--- config.mk ---
export PLATFORM = ihp-sg13g2
export DESIGN_NAME = mem_port_arbiter_flat
export DESIGN_NICKNAME = d
export VERILOG_FILES = /design/src/rtl/mem_port_arbiter_if.sv /design/src/rtl/mem_port_arbiter.sv /design/src/flat_wrapper.sv
export SDC_FILE = /design/constraint.sdc
export NUM_CORES = 1
export LEC_CHECK = 0
export ABC_AREA = 1
export BUFFER_PORTS_ARGS = -buffer_cell sg13g2_buf_4
export CORE_MARGIN = 22
export CORE_UTILIZATION = 44
export DETAILED_ROUTE_END_ITERATION = 10
export PLACE_DENSITY = 0.87
export SLEW_MARGIN = 20
export SYNTH_ARGS = -nofsm -noshare
export SYNTH_HDL_FRONTEND = slang
export SYNTH_SLANG_ARGS = --single-unit
--- constraint.sdc ---
create_clock -name clk -period 2.6 [get_ports clk]
set_input_delay 0.13 -clock clk [delete_from_list [all_inputs] [get_ports clk]]
set_output_delay 0.13 -clock clk [all_outputs]
set_load 0.02 [all_outputs]
--- src/rtl/mem_port_arbiter_if.sv ---
// rtl/mem_port_arbiter_if.sv - requester and memory-side signal bundle for mem_port_arbiter
interface mem_port_arbiter_if #(
  parameter int WIDTH  = 32,
  parameter int ADDR_W = 32
);
  logic              cpu_req;
  logic              cpu_we;
  logic [ADDR_W-1:0] cpu_addr;
  logic [WIDTH-1:0]  cpu_wdata;
  logic [WIDTH-1:0]  cpu_rdata;
  logic              cpu_ack;
  logic              ext_req;
  logic              ext_we;
  logic [ADDR_W-1:0] ext_addr;
  logic [WIDTH-1:0]  ext_wdata;
  logic [WIDTH-1:0]  ext_rdata;
  logic              ext_ack;
  logic              mem_en;
  logic              mem_we;
  logic [ADDR_W-1:0] mem_addr;
  logic [WIDTH-1:0]  mem_wdata;
  logic [WIDTH-1:0]  mem_rdata;
  logic              stall;
  logic              owner;

  // arbiter side
  modport slave (
    input  cpu_req, cpu_we, cpu_addr, cpu_wdata,
    output cpu_rdata, cpu_ack,
    input  ext_req, ext_we, ext_addr, ext_wdata,
    output ext_rdata, ext_ack,
    output mem_en, mem_we, mem_addr, mem_wdata,
    input  mem_rdata,
    output stall, owner
  );

  // requester / memory environment side
  modport master (
    output cpu_req, cpu_we, cpu_addr, cpu_wdata,
    input  cpu_rdata, cpu_ack,
    output ext_req, ext_we, ext_addr, ext_wdata,
    input  ext_rdata, ext_ack,
    input  mem_en, mem_we, mem_addr, mem_wdata,
    output mem_rdata,
    input  stall, owner
  );
endinterface

--- src/rtl/mem_port_arbiter.sv ---
// rtl/mem_port_arbiter.sv - two-requester round-robin arbiter for the unified memory port
module mem_port_arbiter #(
  parameter int WIDTH   = 32,
  parameter int ADDR_W  = 32,
  parameter int MEM_LAT = 2
) (
  input logic                 clk,
  input logic                 rst,
  mem_port_arbiter_if.slave   bus
);

  typedef enum logic [1:0] {IDLE, ACCESS, RESP} state_t;

  state_t            state;
  state_t            state_nxt;
  logic [3:0]        cnt;
  logic              lat_we;
  logic [ADDR_W-1:0] addr_q;
  logic [WIDTH-1:0]  wdata_q;
  logic [WIDTH-1:0]  cpu_rdata_q;
  logic [WIDTH-1:0]  ext_rdata_q;
  logic              owner_q;
  logic              last_grant;
  logic              grant_valid;
  logic              grant_who;
  logic              tie;
  logic              last_beat;
  logic              mem_en_c;
  logic              mem_we_c;
  logic              cpu_ack_c;
  logic              ext_ack_c;

  assign last_beat = (state == ACCESS) && (cnt == 4'(MEM_LAT - 1));

  // pick a winner: a lone requester wins, a tie goes to whoever was not granted last
  always_comb begin
    tie         = bus.cpu_req & bus.ext_req;
    grant_valid = bus.cpu_req | bus.ext_req;
    if (tie) begin
      grant_who = ~last_grant;
    end else begin
      grant_who = bus.ext_req;
    end
  end

  // state register
  always_ff @(posedge clk or posedge rst) begin
    if (rst) begin
      state <= IDLE;
    end else begin
      state <= state_nxt;
    end
  end

  // next-state: IDLE -> ACCESS on a grant, ACCESS holds for MEM_LAT cycles, RESP lasts one cycle
  always_comb begin
    state_nxt = state;
    case (state)
      IDLE:    if (grant_valid) state_nxt = ACCESS;
      ACCESS:  if (last_beat)   state_nxt = RESP;
      RESP:    state_nxt = IDLE;
      default: state_nxt = IDLE;
    endcase
  end

  // outputs decoded from the registered state so they clear as soon as rst rises
  always_comb begin
    mem_en_c  = (state == ACCESS);
    mem_we_c  = (state == ACCESS) & lat_we;
    cpu_ack_c = (state == RESP) & ~owner_q;
    ext_ack_c = (state == RESP) &  owner_q;
  end

  // grant latching, beat counter and read-data capture
  always_ff @(posedge clk or posedge rst) begin
    if (rst) begin
      cnt         <= '0;
      lat_we      <= 1'b0;
      addr_q      <= '0;
      wdata_q     <= '0;
      cpu_rdata_q <= '0;
      ext_rdata_q <= '0;
      owner_q     <= 1'b0;
      last_grant  <= 1'b1;
    end else begin
      if (state == IDLE && grant_valid) begin
        lat_we  <= grant_who ? bus.ext_we    : bus.cpu_we;
        addr_q  <= grant_who ? bus.ext_addr  : bus.cpu_addr;
        wdata_q <= grant_who ? bus.ext_wdata : bus.cpu_wdata;
        owner_q <= grant_who;
        cnt     <= '0;
        if (tie) last_grant <= grant_who;
      end
      if (state == ACCESS) begin
        cnt <= cnt + 4'd1;
        if (last_beat && !lat_we) begin
          if (owner_q) ext_rdata_q <= bus.mem_rdata;
          else         cpu_rdata_q <= bus.mem_rdata;
        end
      end
    end
  end

  assign bus.mem_en    = mem_en_c;
  assign bus.mem_we    = mem_we_c;
  assign bus.mem_addr  = addr_q;
  assign bus.mem_wdata = wdata_q;
  assign bus.cpu_ack   = cpu_ack_c;
  assign bus.ext_ack   = ext_ack_c;
  assign bus.cpu_rdata = cpu_rdata_q;
  assign bus.ext_rdata = ext_rdata_q;
  assign bus.owner     = owner_q;
  assign bus.stall     = bus.cpu_req & ~cpu_ack_c;

endmodule

--- src/flat_wrapper.sv ---
// flat-port wrapper written by rule: the top's interface ports become plain ports
module mem_port_arbiter_flat 
#(
  parameter int WIDTH   = 32,
  parameter int ADDR_W  = 32,
  parameter int MEM_LAT = 2
)
  (clk, rst, bus_cpu_req, bus_cpu_we, bus_cpu_addr, bus_cpu_wdata, bus_cpu_rdata, bus_cpu_ack, bus_ext_req, bus_ext_we, bus_ext_addr, bus_ext_wdata, bus_ext_rdata, bus_ext_ack, bus_mem_en, bus_mem_we, bus_mem_addr, bus_mem_wdata, bus_mem_rdata, bus_stall, bus_owner);
  mem_port_arbiter_if #(.WIDTH(WIDTH), .ADDR_W(ADDR_W)) bus_i ();
  input logic clk;
  input logic rst;
  input wire logic [$bits(bus_i.cpu_req)-1:0] bus_cpu_req;
  input wire logic [$bits(bus_i.cpu_we)-1:0] bus_cpu_we;
  input wire logic [$bits(bus_i.cpu_addr)-1:0] bus_cpu_addr;
  input wire logic [$bits(bus_i.cpu_wdata)-1:0] bus_cpu_wdata;
  output wire logic [$bits(bus_i.cpu_rdata)-1:0] bus_cpu_rdata;
  output wire logic [$bits(bus_i.cpu_ack)-1:0] bus_cpu_ack;
  input wire logic [$bits(bus_i.ext_req)-1:0] bus_ext_req;
  input wire logic [$bits(bus_i.ext_we)-1:0] bus_ext_we;
  input wire logic [$bits(bus_i.ext_addr)-1:0] bus_ext_addr;
  input wire logic [$bits(bus_i.ext_wdata)-1:0] bus_ext_wdata;
  output wire logic [$bits(bus_i.ext_rdata)-1:0] bus_ext_rdata;
  output wire logic [$bits(bus_i.ext_ack)-1:0] bus_ext_ack;
  output wire logic [$bits(bus_i.mem_en)-1:0] bus_mem_en;
  output wire logic [$bits(bus_i.mem_we)-1:0] bus_mem_we;
  output wire logic [$bits(bus_i.mem_addr)-1:0] bus_mem_addr;
  output wire logic [$bits(bus_i.mem_wdata)-1:0] bus_mem_wdata;
  input wire logic [$bits(bus_i.mem_rdata)-1:0] bus_mem_rdata;
  output wire logic [$bits(bus_i.stall)-1:0] bus_stall;
  output wire logic [$bits(bus_i.owner)-1:0] bus_owner;
  assign bus_i.cpu_req = bus_cpu_req;
  assign bus_i.cpu_we = bus_cpu_we;
  assign bus_i.cpu_addr = bus_cpu_addr;
  assign bus_i.cpu_wdata = bus_cpu_wdata;
  assign bus_cpu_rdata = bus_i.cpu_rdata;
  assign bus_cpu_ack = bus_i.cpu_ack;
  assign bus_i.ext_req = bus_ext_req;
  assign bus_i.ext_we = bus_ext_we;
  assign bus_i.ext_addr = bus_ext_addr;
  assign bus_i.ext_wdata = bus_ext_wdata;
  assign bus_ext_rdata = bus_i.ext_rdata;
  assign bus_ext_ack = bus_i.ext_ack;
  assign bus_mem_en = bus_i.mem_en;
  assign bus_mem_we = bus_i.mem_we;
  assign bus_mem_addr = bus_i.mem_addr;
  assign bus_mem_wdata = bus_i.mem_wdata;
  assign bus_i.mem_rdata = bus_mem_rdata;
  assign bus_stall = bus_i.stall;
  assign bus_owner = bus_i.owner;
  mem_port_arbiter #(.WIDTH(WIDTH), .ADDR_W(ADDR_W), .MEM_LAT(MEM_LAT)) u_core (.clk(clk), .rst(rst), .bus(bus_i));
endmodule
--- ihp-sg13g2_excerpts/config.mk ---
# From ihp-sg13g2/config.mk (excerpt)
# A value set with ?= is a default, which the design's own settings replace.
export DONT_USE_CELLS += \
sg13g2_lgcp_1 \
sg13g2_sighold \
sg13g2_slgcp_1 \
sg13g2_dfrbp_2
export CORE_MARGIN ?= 17.5
export PLACE_DENSITY ?= 0.65
export MIN_ROUTING_LAYER    ?= Metal2
export MAX_ROUTING_LAYER    ?= Metal5
--- ihp-sg13g2_excerpts/tech.lef ---
# From ihp-sg13g2/lef/sg13g2_tech.lef (excerpt)
LAYER Metal1
  TYPE ROUTING ;
  DIRECTION HORIZONTAL ;
  PITCH 0.42 ;
  WIDTH 0.16 ;
END Metal1
LAYER Metal2
  TYPE ROUTING ;
  DIRECTION VERTICAL ;
  PITCH 0.48 ;
  WIDTH 0.20 ;
END Metal2
LAYER Metal3
  TYPE ROUTING ;
  DIRECTION HORIZONTAL ;
  PITCH 0.42 ;
  WIDTH 0.20 ;
END Metal3
LAYER Metal4
  TYPE ROUTING ;
  DIRECTION VERTICAL ;
  PITCH 0.48 ;
  WIDTH 0.20 ;
END Metal4
LAYER Metal5
  TYPE ROUTING ;
  DIRECTION HORIZONTAL ;
  PITCH 0.42 ;
  WIDTH 0.20 ;
END Metal5
# From ihp-sg13g2/lef/sg13g2_stdcell.lef (excerpt)
SITE CoreSite
  CLASS CORE ;
  SIZE 0.48 BY 3.78 ;
END CoreSite
--- ihp-sg13g2_excerpts/setRC.tcl ---
# From ihp-sg13g2/setRC.tcl (excerpt)
# Resistance in kohm and capacitance in pF, per um of wire. Final timing uses extracted values instead.
set_layer_rc -layer Metal2 -resistance 2.53519E-03 -capacitance 1.69121E-04
set_layer_rc -layer Metal3 -resistance 1.54329E-03 -capacitance 1.82832E-04
set_layer_rc -layer Metal4 -resistance 6.31424E-04 -capacitance 1.66454E-04
set_layer_rc -layer Metal5 -resistance 6.84051E-04 -capacitance 8.57431E-05
set_wire_rc -signal -resistance 2.07259E-03 -capacitance 1.73072E-04
set_wire_rc -clock -resistance 2.48603E-03 -capacitance 1.44812E-04
--- ihp-sg13g2_excerpts/cells.lib ---
/* Parts of the Liberty data used for synthesis and timing (excerpt, values as in the source).
   Cells: for some kinds of gate, the type with the most total area after synthesis of run 1. It
   also covers part of the worst setup path after synthesis of run 1. Delay tables are given for
   some arcs of that path. Everything else is left out. */
/* ihp-sg13g2/lib/sg13g2_stdcell_typ_1p20V_25C.lib */
library (sg13g2_stdcell_typ_1p20V_25C) {
  delay_model : table_lookup;
  capacitive_load_unit (1,pf);
  leakage_power_unit : "1pW";
  time_unit : "1ns";
  voltage_unit : "1V";
  nom_temperature : 25;
  nom_voltage : 1.2;
  operating_conditions (sg13g2_stdcell_typ_1p20V_25C) {
    process : 1;
    temperature : 25;
    voltage : 1.2;
  }
  lu_table_template (TIMING_DELAY_7x7ds1) {
    variable_1 : input_net_transition;
    variable_2 : total_output_net_capacitance;
  }
  cell (sg13g2_a22oi_1) {
    area : 10.8486;
    cell_leakage_power : 138.865;
    pin (Y) {
      direction : "output";
      function : "!((A1*A2)+(B1*B2))";
      max_capacitance : 0.3;
    }
    pin (A1) {
      direction : "input";
      capacitance : 0.00310361;
      rise_capacitance : 0.00308057;
      fall_capacitance : 0.00312665;
    }
    pin (A2) {
      direction : "input";
      capacitance : 0.00309569;
      rise_capacitance : 0.00314706;
      fall_capacitance : 0.00304433;
    }
    pin (B1) {
      direction : "input";
      capacitance : 0.00303787;
      rise_capacitance : 0.00317505;
      fall_capacitance : 0.0029007;
    }
    pin (B2) {
      direction : "input";
      capacitance : 0.00301539;
      rise_capacitance : 0.00307879;
      fall_capacitance : 0.002952;
    }
  }
  cell (sg13g2_buf_8) {
    area : 23.5872;
    cell_leakage_power : 692.69;
    pin (X) {
      direction : "output";
      function : "A";
      max_capacitance : 2.4;
    }
    pin (A) {
      direction : "input";
      capacitance : 0.00856578;
      rise_capacitance : 0.00870885;
      fall_capacitance : 0.00842272;
    }
  }
  cell (sg13g2_dfrbpq_1) {
    area : 48.9888;
    cell_leakage_power : 510.516;
    pin (Q) {
      direction : "output";
      function : "IQ";
      max_capacitance : 0.3;
    }
    pin (CLK) {
      direction : "input";
      capacitance : 0.00276968;
      rise_capacitance : 0.00296935;
      fall_capacitance : 0.00253673;
    }
    pin (D) {
      direction : "input";
      capacitance : 0.00141962;
      rise_capacitance : 0.00140953;
      fall_capacitance : 0.00142972;
    }
    pin (RESET_B) {
      direction : "input";
      capacitance : 0.00508666;
      rise_capacitance : 0.00509659;
      fall_capacitance : 0.00507838;
    }
    ff (IQ,IQN) {
      clear : "RESET_B'";
      clocked_on : "CLK";
      next_state : "D";
    }
  }
  cell (sg13g2_inv_1) {
    area : 5.4432;
    cell_leakage_power : 63.0032;
    pin (Y) {
      direction : "output";
      function : "!(A)";
      max_capacitance : 0.3;
    }
    pin (A) {
      direction : "input";
      capacitance : 0.00286745;
      rise_capacitance : 0.0029192;
      fall_capacitance : 0.00281571;
    }
  }
  cell (sg13g2_inv_4) {
    area : 10.8864;
    pin (Y) {
      direction : "output";
      function : "!(A)";
      max_capacitance : 1.2;
      timing () {
        related_pin : "A";
        timing_sense : negative_unate;
        timing_type : combinational;
        cell_fall (TIMING_DELAY_7x7ds1) {
          index_1 ("0.0186, 0.0966, 0.174, 0.3294, 0.6408, 1.263, 2.5074");
          index_2 ("0.001, 0.0936, 0.156, 0.2592, 0.432, 0.72, 1.2");
          values ( \
            "0.0162646, 0.0721143, 0.106943, 0.164463, 0.260761, 0.421334, 0.688736", \
            "0.0319803, 0.117677, 0.155566, 0.214491, 0.310953, 0.471342, 0.73874", \
            "0.0399339, 0.151627, 0.196367, 0.260684, 0.359729, 0.520436, 0.787565", \
            "0.0498548, 0.202455, 0.260076, 0.338028, 0.4494, 0.616963, 0.884761", \
            "0.0632911, 0.277363, 0.355427, 0.458509, 0.59727, 0.791468, 1.07765", \
            "0.0809626, 0.381209, 0.492814, 0.63427, 0.822692, 1.06998, 1.41155", \
            "0.10351, 0.516585, 0.67809, 0.883321, 1.14304, 1.48649, 1.93155" \
          );
        }
      }
    }
    pin (A) {
      direction : "input";
      capacitance : 0.0112211;
      rise_capacitance : 0.0114223;
      fall_capacitance : 0.0110198;
    }
  }
  cell (sg13g2_nand2_1) {
    area : 7.2576;
    cell_leakage_power : 81.2456;
    pin (Y) {
      direction : "output";
      function : "!(A*B)";
      max_capacitance : 0.3;
      timing () {
        related_pin : "B";
        timing_sense : negative_unate;
        timing_type : combinational;
        cell_rise (TIMING_DELAY_7x7ds1) {
          index_1 ("0.0186, 0.0966, 0.174, 0.3294, 0.6408, 1.263, 2.5074");
          index_2 ("0.001, 0.0234, 0.039, 0.0648, 0.108, 0.18, 0.3");
          values ( \
            "0.0264791, 0.090237, 0.133536, 0.204924, 0.324401, 0.523744, 0.855106", \
            "0.0522366, 0.133473, 0.178013, 0.249646, 0.36911, 0.568743, 0.899858", \
            "0.0659379, 0.1681, 0.217453, 0.29175, 0.411651, 0.610547, 0.942475", \
            "0.0840519, 0.222351, 0.284003, 0.369849, 0.497313, 0.699015, 1.03054", \
            "0.106256, 0.301444, 0.384298, 0.495999, 0.649235, 0.869541, 1.20945", \
            "0.131124, 0.403961, 0.522651, 0.673976, 0.877915, 1.15026, 1.53505", \
            "0.154918, 0.530652, 0.699457, 0.919187, 1.20134, 1.57142, 2.06205" \
          );
        }
      }
    }
    pin (A) {
      direction : "input";
      capacitance : 0.00288593;
      rise_capacitance : 0.00292764;
      fall_capacitance : 0.00284422;
    }
    pin (B) {
      direction : "input";
      capacitance : 0.00297812;
      rise_capacitance : 0.00309603;
      fall_capacitance : 0.0028602;
    }
  }
}
* The excerpt's cells in the synthesized netlist of run 1 *
cells by type
  library cell                   count  total area (um2)
  dfrbpq_1                       137    6711.5
  nand2_1                        194    1408.0
  a22oi_1                        65     705.2
  inv_1                          74     402.8
  buf_8                          11     259.5
  inv_4                          1      10.9
  types not in the excerpt (14)  204    1894.2
  all cells                      686    11392.0

* Slew, load and delay along the worst setup path after synthesis of run 1 *
No wires, ideal clock.

launch
  kind = flip-flop to flip-flop
  clock arrival at the launching flip-flop = 0.0000 ns

arcs
  library cell  pins    edge in and out  input slew (ns)  load (pF)  cell delay (ns)
  dfrbpq_1      CLK->Q  rise->rise       0.0000           0.0204     0.2037
  inv_4         A->Y    rise->fall       0.0915           0.0055     0.0350
  nor2_2        B->Y    fall->rise       0.0227           0.0407     0.1518
  nand2_2       A->Y    rise->fall       0.1832           0.0109     0.0932
  nor3_2        C->Y    fall->rise       0.0708           0.0039     0.0750
  buf_4         A->X    rise->rise       0.0690           0.0639     0.1497
  buf_8         A->X    rise->rise       0.0798           0.0292     0.0967
  nand3_1       A->Y    rise->fall       0.0306           0.0029     0.0593
  nand2_1       B->Y    fall->rise       0.0625           0.0014     0.0423

at the end point
  arrival = 0.9067 ns
  required time = 2.4816 ns
  setup slack = 1.5749 ns

==> impl_metrics.csv, run 1 <==
group,metric,value,unit
timing,whs,0.04086,ns
drt,post-route-drc-count,0,
clock_tree,post_cts_resized,0,
worst_setup_path,cp_top_family,"buffers and inverters",
global_route,grt_pass1_wl,63.58,mm
cells_and_area,num-fill-cells,815,
cells_and_area,regArea,6711,um2
clock_tree,clock_latency,0.37,ns
timing,finalCritPeriodShare,0.8127,
yosys,yosysUniqueCellTypes,20,
worst_setup_path,crit_path_start_kind,"primary input",
timing,finalSetupViolCount,0,
power_and_ir_drop,power,0.01185,W
cells_and_area,area_growth,74.82,%
min_path,holdPathEnd,"u_core.bus.mem_wdata[6]",
drt,wl_metal3,19.35,mm
timing,skew,0.009971,ns
timing,worst-slew-pin-transition,0.5739,ns
clock_tree,cts_hold_buf,158,
power_and_ir_drop,irDropWorstVdd,8207,uV
yosys,yosysWarnings,1,
run_status,violations,"fanout limit",
power_and_ir_drop,leakage,616.1,nW
drt,ant_nets,0,
cells_and_area,final_cell_mix,"buf_4, nand2_1, dlygate4sd3_1, dfrbpq_1, buf_1",
worst_setup_path,timing.rr.end,"u_core.bus.mem_addr[0]",
run_status,status,"complete, but fails checks",
timing,timing.setup.tns,0,ns
floorplanning,die_h,204.9,um
worst_setup_path,crit_buf_inv,6,
cells_and_area,final_util,0.7803,
clock_tree,htreeDepth,5,
timing,hold_viol,0,
cells_and_area,multiInputGateArea,3636,um2
worst_setup_path,r2r_cells,10,
worst_setup_path,max_stage_delay,0.45,ns
worst_setup_path,slowest_stage,"o21ai_1",
worst_setup_path,path_common_cell,"buf_1",
floorplanning,die_w,204.9,um
floorplanning,io-pin-count,300,
global_route,grt_antenna_before_repair,0,
floorplanning,taps,0,
timing,timing.final.ws_setup,0.4869,ns
drt,drt_first_pass_iters,5,
place,place_ws,1.008,ns
place,hpwlAfterDp,27.29,mm
cells_and_area,nNetsFinal,1402,
clock_tree,cts_tree,"built",
timing,drv_slew,0,
cells_and_area,layout_commonest_cell,"buf_4",
yosys,yosysSeqAreaShare,0.5891,
worst_setup_path,crit_type,"primary input to register",
clock_tree,cts_setup_buffers,0,
drt,routed_via_density,6.175,
worst_setup_path,r2r_slack,0.53,ns
floorplanning,coreArea,25530,um2
drt,wl_metal4,3.700,mm
drt,routed_wl,44.22,mm
drt,dr_total_vias,7676,
global_route,track_usage,0.1383,
yosys,syn_area_per_cell,16.61,um2
worst_setup_path,end_kind,"register",
min_path,hold_depth,3,
cells_and_area,antennaDiodeCount,0,
clock_tree,cts.path.max_buffers,3,
drt,wl_metal2,21.10,mm
min_path,min-delay-start,"bus_cpu_wdata[6]",
floorplanning,rows,42,
global_route,overflow,0,
worst_setup_path,cp_cell_sequence,"dlygate4sd3_1 -> buf_4 -> o21ai_1 -> buf_1 -> buf_1 -> buf_1 -> a21oi_1 -> a22oi_1 -> dlygate4sd3_1",
drt,drt_iter0_drc,722,
timing,timing.fmax,0.4732,GHz
timing,slew_headroom,0.7711,
worst_setup_path,crit_fanout,8,
clock_tree,cts.sinks,137,
yosys,yosys-top-cells-area,"dfrbpq_1, nand2_1, a22oi_1",
yosys,synth_top_cell_by_area,"dfrbpq_1",
yosys,synthesis.nets,852,
place,io_buffers,299,
global_route,grt_start_max_net_pins,17,
cells_and_area,layout-drive-gt1-share,0.2944,
worst_setup_path,crit_required,2.84,ns
flow_run,drv_cap,0,
power_and_ir_drop,power_density,595.1,nW/um2
worst_setup_path,r2r_start,"u_core.last_grant",
yosys,synth_top_area_share,0.5891,
yosys,synthCells,686,
clock_tree,cts_root_buffer,"buf_8",
global_route,first_global_vias,7719,
floorplanning,dieArea,41990,um2
drt,wl_per_cell,35.57,um
place,finalWeightedCongestion,0.6455,
yosys,synth_seq_cells,137,
timing,rsz0062_at_grt,"false",
worst_setup_path,cp.arrival,2.36,ns
yosys,synth_area,11390,um2
timing,post-route-min-period,2.113,ns
timing,drv_fanout,1,
floorplanning,start_util,0.4463,
min_path,hold_class,"primary input to register",
clock_tree,cts_buffers,49,
clock_tree,clk_pin_slew,0.03,ns
==> per-stage QoR <==
step,instances,instance area (um2)
after floorplan,686,11400
after global placement,1027,15790
after detailed placement,1027,15790
after CTS,1243,19920
after global routing,1243,19920
final,1243,19920
==> synthesized netlist by cell type (all sizes together) <==
cell type,n
nand2,205
buf,51
nor3,3
xnor2,2
dfrbpq,137
inv,75
a21oi,68
nor2,7
nor2b,1
o21ai,5
nand3,67
a22oi,65
==> power breakdown <==
group	internal (W)	switching, W
Sequential	0.00425	0.000468
Combinational	0.00225	0.00224
Clock	0.00183	0.000809
==> final cells by class <==
class | count | share of cell area
clock inverter | 9 | 0.002459
timing repair buffer | 550 | 0.3817
inverter | 75 | 0.02086
multi-input combinational | 423 | 0.1825
clock buffer | 49 | 0.07551
sequential | 137 | 0.3369
==> flip-flops by register name, summed over array words and instances, names as in the netlist <==
| name | flops |
|---|---|
| u_core.last_grant | 1 |
| u_core.bus.cpu_rdata | 32 |
| u_core.bus.mem_wdata | 32 |
| u_core.lat_we | 1 |
| u_core.state | 2 |
| u_core.bus.ext_rdata | 32 |
| u_core.cnt | 4 |
| u_core.bus.mem_addr | 32 |
| u_core.bus.owner | 1 |
==> kinds of logic after synthesis <==
family,count (synthesis),share of synthesized area
flops,137,0.5891
simple gates,283,0.1964
xor+xnor,2,0.002548
compound gates,138,0.1200
buf+inv,126,0.09190
==> worst max path at each step <==
stage,to,cells after the start,startpoint
floorplan,u_core.bus.cpu_rdata[0],1,rst
global placement,u_core.bus.ext_rdata[24],10,u_core.state[0]
detailed placement,u_core.bus.ext_rdata[19],10,u_core.state[0]
CTS,u_core.bus.mem_wdata[17],9,bus_ext_req
global route,u_core.bus.mem_addr[12],9,bus_ext_req
finish,u_core.bus.mem_addr[12],9,bus_ext_req
==> per-layer routing <==
metal | GRT usage | share of wire
Metal2 | 0.3415 | 0.48
Metal3 | 0.2100 | 0.44
Metal4 | 0.01869 | 0.084
Metal5 | 0 | 0.0016
==> worst register-to-register path: cells and delay by family, from the launching register on <==
kind	cells	stage delay [ns]
buf+inv	6	1.32
flops	1	0.18
simple gates	2	0.21
compound gates	2	0.25
Note: power is estimated with default switching activity, not from simulation.
==> run 2: changes to the inputs <==
ABC_AREA = 0   (was 1)
CORE_UTILIZATION = 48   (was 44)
PLACE_DENSITY = 0.91   (was 0.87)
clock period = 2 ns   (was 2.6 ns; I/O delays follow)
==> impl_metrics.csv, run 2 <==
group,metric,value,unit
run_status,status,"complete, but fails checks",
run_status,violations,"fanout limit",
clock_tree,cts_buffers,49,
yosys,synth_seq_cells,137,
floorplanning,io-pin-count,300,
cells_and_area,num-fill-cells,523,
worst_setup_path,crit_required,2.24,ns
worst_setup_path,startpoint,"u_core.state[0]",
cells_and_area,nNetsFinal,1260,
timing,rsz0062_at_grt,"false",
yosys,synth_comb_area_leader,"compound AO/OA/AOI/OAI gates",
cells_and_area,layout_commonest_cell,"buf_4",
cells_and_area,area_growth,79.19,%
clock_tree,htreeDepth,5,
worst_setup_path,r2r_slack,0.10,ns
drt,drt_iter0_drc,655,
timing,worst-slew-pin-transition,0.4072,ns
timing,whs,0.1578,ns
worst_setup_path,r2r_start,"u_core.state[0]",
power_and_ir_drop,p_sw_frac,0.2818,
yosys,synth_top_area_share,0.6154,
yosys,ys.flop_type,"dfrbpq_1",
yosys,synthMuxAreaShare,0.1065,
floorplanning,start_util,0.4925,
drt,post-route-drc-count,0,
clock_tree,cts_root_buffer,"buf_8",
global_route,overflow,0,
cells_and_area,antennaDiodeCount,0,
timing,timing.fmax,0.5268,GHz
timing,hold_viol,0,
worst_setup_path,crit_type,"register to register",
clock_tree,cts.sinks,137,
place,io_buffers,299,
worst_setup_path,end_kind,"register",
drt,wl_metal4,4.541,mm
worst_setup_path,r2r_cells,9,
cells_and_area,fin_cells,1101,
place,place_ws,0.5204,ns
drt,routed_wl,43.53,mm
global_route,track_usage,0.1477,
worst_setup_path,crit_fanout,8,
power_and_ir_drop,combPwrFrac,0.374,
power_and_ir_drop,p_sw,0.004353,W
yosys,yosysSeqAreaShare,0.6154,
drt,ant_nets,0,
global_route,grt_pass1_wl,61.44,mm
timing,finalCritPeriodShare,0.9491,
drt,wl_per_cell,39.54,um
worst_setup_path,cp.arrival,2.14,ns
floorplanning,coreArea,22150,um2
cells_and_area,final_cell_mix,"buf_4, dlygate4sd3_1, dfrbpq_1, inv_1, buf_1",
yosys,synth-xor-area-share,0.003993,
timing,finalSetupViolCount,0,
power_and_ir_drop,pwr-share-seq,0.402,
cells_and_area,layout-drive-gt1-share,0.3279,
floorplanning,die_w,194.8,um
yosys,synth_top_cell_by_area,"dfrbpq_1",
global_route,first_global_vias,6876,
place,finalWeightedCongestion,0.6346,
yosys,synthCells,538,
yosys,synth_compound_area_frac,0.1264,
yosys,synth_common_cells,"dfrbpq_1, inv_1, a21oi_1, nand2_1, a22oi_1",
clock_tree,clock_latency,0.36,ns
power_and_ir_drop,clkPwrFrac,0.224,
floorplanning,taps,0,
clock_tree,post_cts_resized,0,
timing,drv_slew,0,
drt,routed_via_density,6.429,
yosys,yosys-top-cells-area,"dfrbpq_1, mux2_1, a22oi_1",
power_and_ir_drop,irDropWorstVdd,9417,uV
clock_tree,cts.path.max_buffers,3,
flow_run,drv_cap,0,
clock_tree,clk_pin_slew,0.03,ns
yosys,yosysUniqueCellTypes,22,
timing,timing.setup.tns,0,ns
drt,drt_first_pass_iters,5,
drt,wl_metal3,15.86,mm
global_route,grt_antenna_before_repair,0,
timing,drv_fanout,1,
worst_setup_path,crit_path_start_kind,"register",
global_route,grt_start_max_net_pins,17,
yosys,yosysWarnings,1,
timing,slew_headroom,0.8376,
yosys,synthesis.nets,704,
yosys,post-synth-top-count-cell,"dfrbpq_1",
timing,skew,0.007195,ns
drt,wl_metal2,23.12,mm
worst_setup_path,endpoint,"u_core.bus.mem_wdata[12]",
worst_setup_path,timing.rr.end,"u_core.bus.mem_wdata[12]",
power_and_ir_drop,leakage,439.7,nW
place,placed_cells,874,
floorplanning,rows,39,
yosys,yosys.area_share.simple,0.06122,
floorplanning,dieArea,37930,um2
min_path,hold_class,"primary input to asynchronous set/reset pin",
power_and_ir_drop,p_int,0.01109,W
yosys,syn_area_per_cell,20.28,um2
timing,timing.final.ws_setup,0.1017,ns
power_and_ir_drop,power_density,790.2,nW/um2
yosys,synth_area,10910,um2
floorplanning,die_h,194.8,um
place,hpwlAfterDp,25.50,mm
timing,post-route-min-period,1.898,ns
clock_tree,cts_tree,"built",
drt,dr_total_vias,7078,
## run 2: final cells by class
class | instances | area [um2] | area share
repair buffers | 545 | 7646 | 0.3912
multi-input cells | 291 | 3253 | 0.1664
clock buffers | 49 | 1504 | 0.07695
flip-flops and latches | 137 | 6711 | 0.3434
inverters | 70 | 382.8 | 0.01959
clock inverters | 9 | 48.99 | 0.002506
## run 2: per-layer routing
metal | track usage | vias up | part of all wire
Metal1 | - | 3065 | -
Metal2 | 0.4140 | 3496 | 0.53
Metal3 | 0.1847 | 513 | 0.36
Metal4 | 0.02219 | 4 | 0.10
Metal5 | 0 | - | 0.00028
## run 2: logic make-up (layout without fill, tap and decap cells)
group	count (synthesis)	after routing
simple gates	85	85
compound gates	139	139
mux	64	64
buf+inv	110	673
flops	137	137
xor+xnor	3	3
## run 2: how the worst min path moves through the flow
stage                     slack, ns                  endpoint              start  cells past startpoint
after floorplan                0.20   u_core.bus.mem_addr[18]   bus_cpu_addr[18]                      2
after global placement         0.27  u_core.bus.mem_wdata[12]  bus_cpu_wdata[12]                      3
after detailed placement       0.27         u_core.last_grant  u_core.last_grant                      1
after CTS                      0.14   u_core.bus.cpu_rdata[8]                rst                      3
after global routing           0.16   u_core.bus.cpu_rdata[3]                rst                      3
final                          0.16   u_core.bus.cpu_rdata[3]                rst                      3
## run 2: worst max-delay path, stage by stage, from the launching register on
cell and delay, ns:
dfrbpq_1 0.24, nor2_1 0.12, o21ai_1 0.12, buf_4 0.17, buf_1 0.08, buf_1 0.19
buf_1 0.21, a21oi_1 0.06, a22oi_1 0.14, dlygate4sd3_1 0.43
## run 2: repair_timing
action | in CTS | in global routing
setup buffers | 0 | 5
hold buffers | 164 | 0
endpoints found under the setup margin | 0 | 2
endpoints found under the hold margin | 130 | 0
## run 2: power groups by stage
stage | clock (W) | sequential, W | combinational, W
after global routing | 0.00360 | 0.00629 | 0.00606
final | 0.00346 | 0.00621 | 0.00578
after global placement | 0 | 0.00608 | 0.00417
after floorplan | 0 | 0.00668 | 0.00139
after CTS | 0.00341 | 0.00613 | 0.00540
after detailed placement | 0 | 0.00612 | 0.00429
## run 2: per-stage QoR
stage / util / total power, W / area (um2)
after CTS: 0.8806 / 0.01494 / 19500
after detailed placement: 0.6895 / 0.01041 / 15270
final: 0.8825 / 0.01545 / 19550
after global routing: 0.8825 / 0.01595 / 19550
after global placement: 0.6895 / 0.01025 / 15270
after floorplan: - / 0.008072 / 10910
==> run 3: changes to the inputs <==
PLACE_DENSITY = 0.82   (was 0.91)
==> impl_metrics.csv, run 3 (synthesized netlist as in run 2, its figures left out) <==
group,metric,value,unit
timing,rsz0062_at_grt,"false",
timing,skew,0.007016,ns
clock_tree,htreeDepth,5,
clock_tree,cts.path.max_buffers,3,
drt,wl_per_cell,37.31,um
global_route,first_global_vias,7007,
drt,post-route-drc-count,0,
worst_setup_path,cp.arrival,2.15,ns
cells_and_area,final_cell_mix,"buf_4, dlygate4sd3_1, dfrbpq_1, buf_1, inv_1",
cells_and_area,area_growth,79.26,%
power_and_ir_drop,p_sw,0.004271,W
min_path,hold_class,"primary input to register",
clock_tree,cts_root_buffer,"buf_8",
floorplanning,die_w,194.8,um
cells_and_area,layout-drive-gt1-share,0.3240,
clock_tree,cts_tree,"built",
drt,dr_total_vias,6932,
timing,drv_fanout,1,
global_route,grt_start_max_net_pins,17,
timing,drv_slew,0,
run_status,status,"complete, but fails checks",
cells_and_area,antennaDiodeCount,0,
drt,routed_wl,41.23,mm
clock_tree,cts_buffers,49,
floorplanning,taps,0,
worst_setup_path,crit_buf_inv,4,
worst_setup_path,slowest_stage,"dlygate4sd3_1",
timing,timing.setup.tns,0,ns
worst_setup_path,cp_top_family,"buffers and inverters",
worst_setup_path,end_kind,"register",
place,hpwlAfterDp,25.17,mm
global_route,grt_antenna_before_repair,0,
drt,ant_nets,0,
timing,hold_viol,0,
power_and_ir_drop,combPwrFrac,0.372,
run_status,violations,"fanout limit",
cells_and_area,nNetsFinal,1264,
worst_setup_path,crit_required,2.24,ns
power_and_ir_drop,power_density,785.2,nW/um2
timing,slew_headroom,0.8450,
power_and_ir_drop,leakage,436.8,nW
drt,drt_iter0_drc,649,
clock_tree,cts_setup_buffers,0,
worst_setup_path,max_stage_delay,0.43,ns
clock_tree,clk_pin_slew,0.03,ns
drt,drt_first_pass_iters,5,
place,io_buffers,299,
floorplanning,dieArea,37930,um2
worst_setup_path,path_common_cell,"buf_1",
power_and_ir_drop,p_int,0.01108,W
clock_tree,cts_hold_buf,164,
timing,timing.fmax,0.5247,GHz
floorplanning,rows,39,
timing,worst-slew-pin-transition,0.3886,ns
cells_and_area,layout_commonest_cell,"buf_4",
power_and_ir_drop,irDropWorstVdd,12170,uV
timing,post-route-min-period,1.906,ns
global_route,track_usage,0.1415,
global_route,grt_pass1_wl,59.23,mm
worst_setup_path,cp_cell_sequence,"nor2_1 -> o21ai_1 -> buf_2 -> buf_1 -> buf_1 -> a21oi_1 -> a22oi_1 -> dlygate4sd3_1",
worst_setup_path,crit_type,"register to register",
clock_tree,clock_latency,0.37,ns
flow_run,drv_cap,0,
worst_setup_path,crit_path_start_kind,"register",
floorplanning,start_util,0.4925,
place,finalWeightedCongestion,0.6302,
power_and_ir_drop,power,0.01535,W
power_and_ir_drop,p_sw_frac,0.2782,
power_and_ir_drop,pwr-share-seq,0.403,
timing,finalSetupViolCount,0,
power_and_ir_drop,clkPwrFrac,0.225,
floorplanning,die_h,194.8,um
floorplanning,coreArea,22150,um2
global_route,overflow,0,
floorplanning,io-pin-count,300,
worst_setup_path,crit_fanout,8,
drt,routed_via_density,6.273,
clock_tree,cts.sinks,137,
clock_tree,post_cts_resized,0,
timing,finalCritPeriodShare,0.9530,
-- run 3: cell types whose count changed in the layout (fill, tap and decap cells not counted), sizes merged --
cell  previous run  this run
buf            430       434
-- run 3: power by group through the flow --
stage | registers [W] | logic [W] | clock network (W)
final | 0.00619 | 0.00571 | 0.00346
after global routing | 0.00629 | 0.00601 | 0.00357
after CTS | 0.00612 | 0.00542 | 0.00339
after detailed placement | 0.00612 | 0.00429 | 0
after global placement | 0.00609 | 0.00419 | 0
after floorplan | 0.00668 | 0.00139 | 0
-- run 3: worst register-to-register path, stage by stage, from the launching register on --
cell and delay (ns):
dfrbpq_1 0.20, nor2_1 0.14, o21ai_1 0.24, buf_2 0.18, buf_1 0.15, buf_1 0.18, a21oi_1 0.13, a22oi_1 0.11
dlygate4sd3_1 0.43
-- run 3: path summary, 6_finish.rpt --
kind	start	end	cells past startpoint	slack, ns
hold / removal	bus_ext_req	u_core.bus.owner	4	0.15
max in group asynchronous	rst	u_core.bus.mem_wdata[1]	5	1.20
min in group asynchronous	rst	u_core.bus.mem_wdata[12]	3	0.16
setup reg to reg	u_core.state[0]	u_core.bus.mem_addr[13]	8	0.09
hold reg to reg	u_core.last_grant	u_core.last_grant	1	0.30
setup / recovery	u_core.state[0]	u_core.bus.mem_addr[13]	8	0.09
-- run 3: routing by layer --
| metal | part of all wire | up-vias | track usage | routed length, um |
|---|---|---|---|---|
| Metal1 | - | 3080 | - | - |
| Metal2 | 0.54 | 3413 | 0.3852 | 22070 |
| Metal3 | 0.38 | 429 | 0.1854 | 15470 |
| Metal4 | 0.088 | 10 | 0.02207 | 3635 |
| Metal5 | 0.0014 | - | 0 | 56 |
-- run 3: through the flow --
stage          utilization  instance area, um2  hold WS, ns  std cells  setup slack, ns
4_1_cts             0.8829               19550       0.1032       1105           0.2408
3_3_place_gp        0.6918               15320       0.2690        883           0.6095
6_report            0.8829               19550       0.1548       1105          0.09407
3_5_place_dp        0.6918               15320       0.2720        883           0.5298
5_1_grt             0.8829               19550       0.1567       1105          0.02732
2_1_floorplan            -               10910       0.1992        538           0.4963
-- run 3: layout make-up --
type                            count  area, um2
Clock buffer                       49       1504
Clock inverter                      9      48.99
Fill cell                         529       2595
Inverter                           70      382.8
Multi-Input combinational cell    291       3253
Sequential cell                   137       6711
Timing Repair Buffer              549       7653
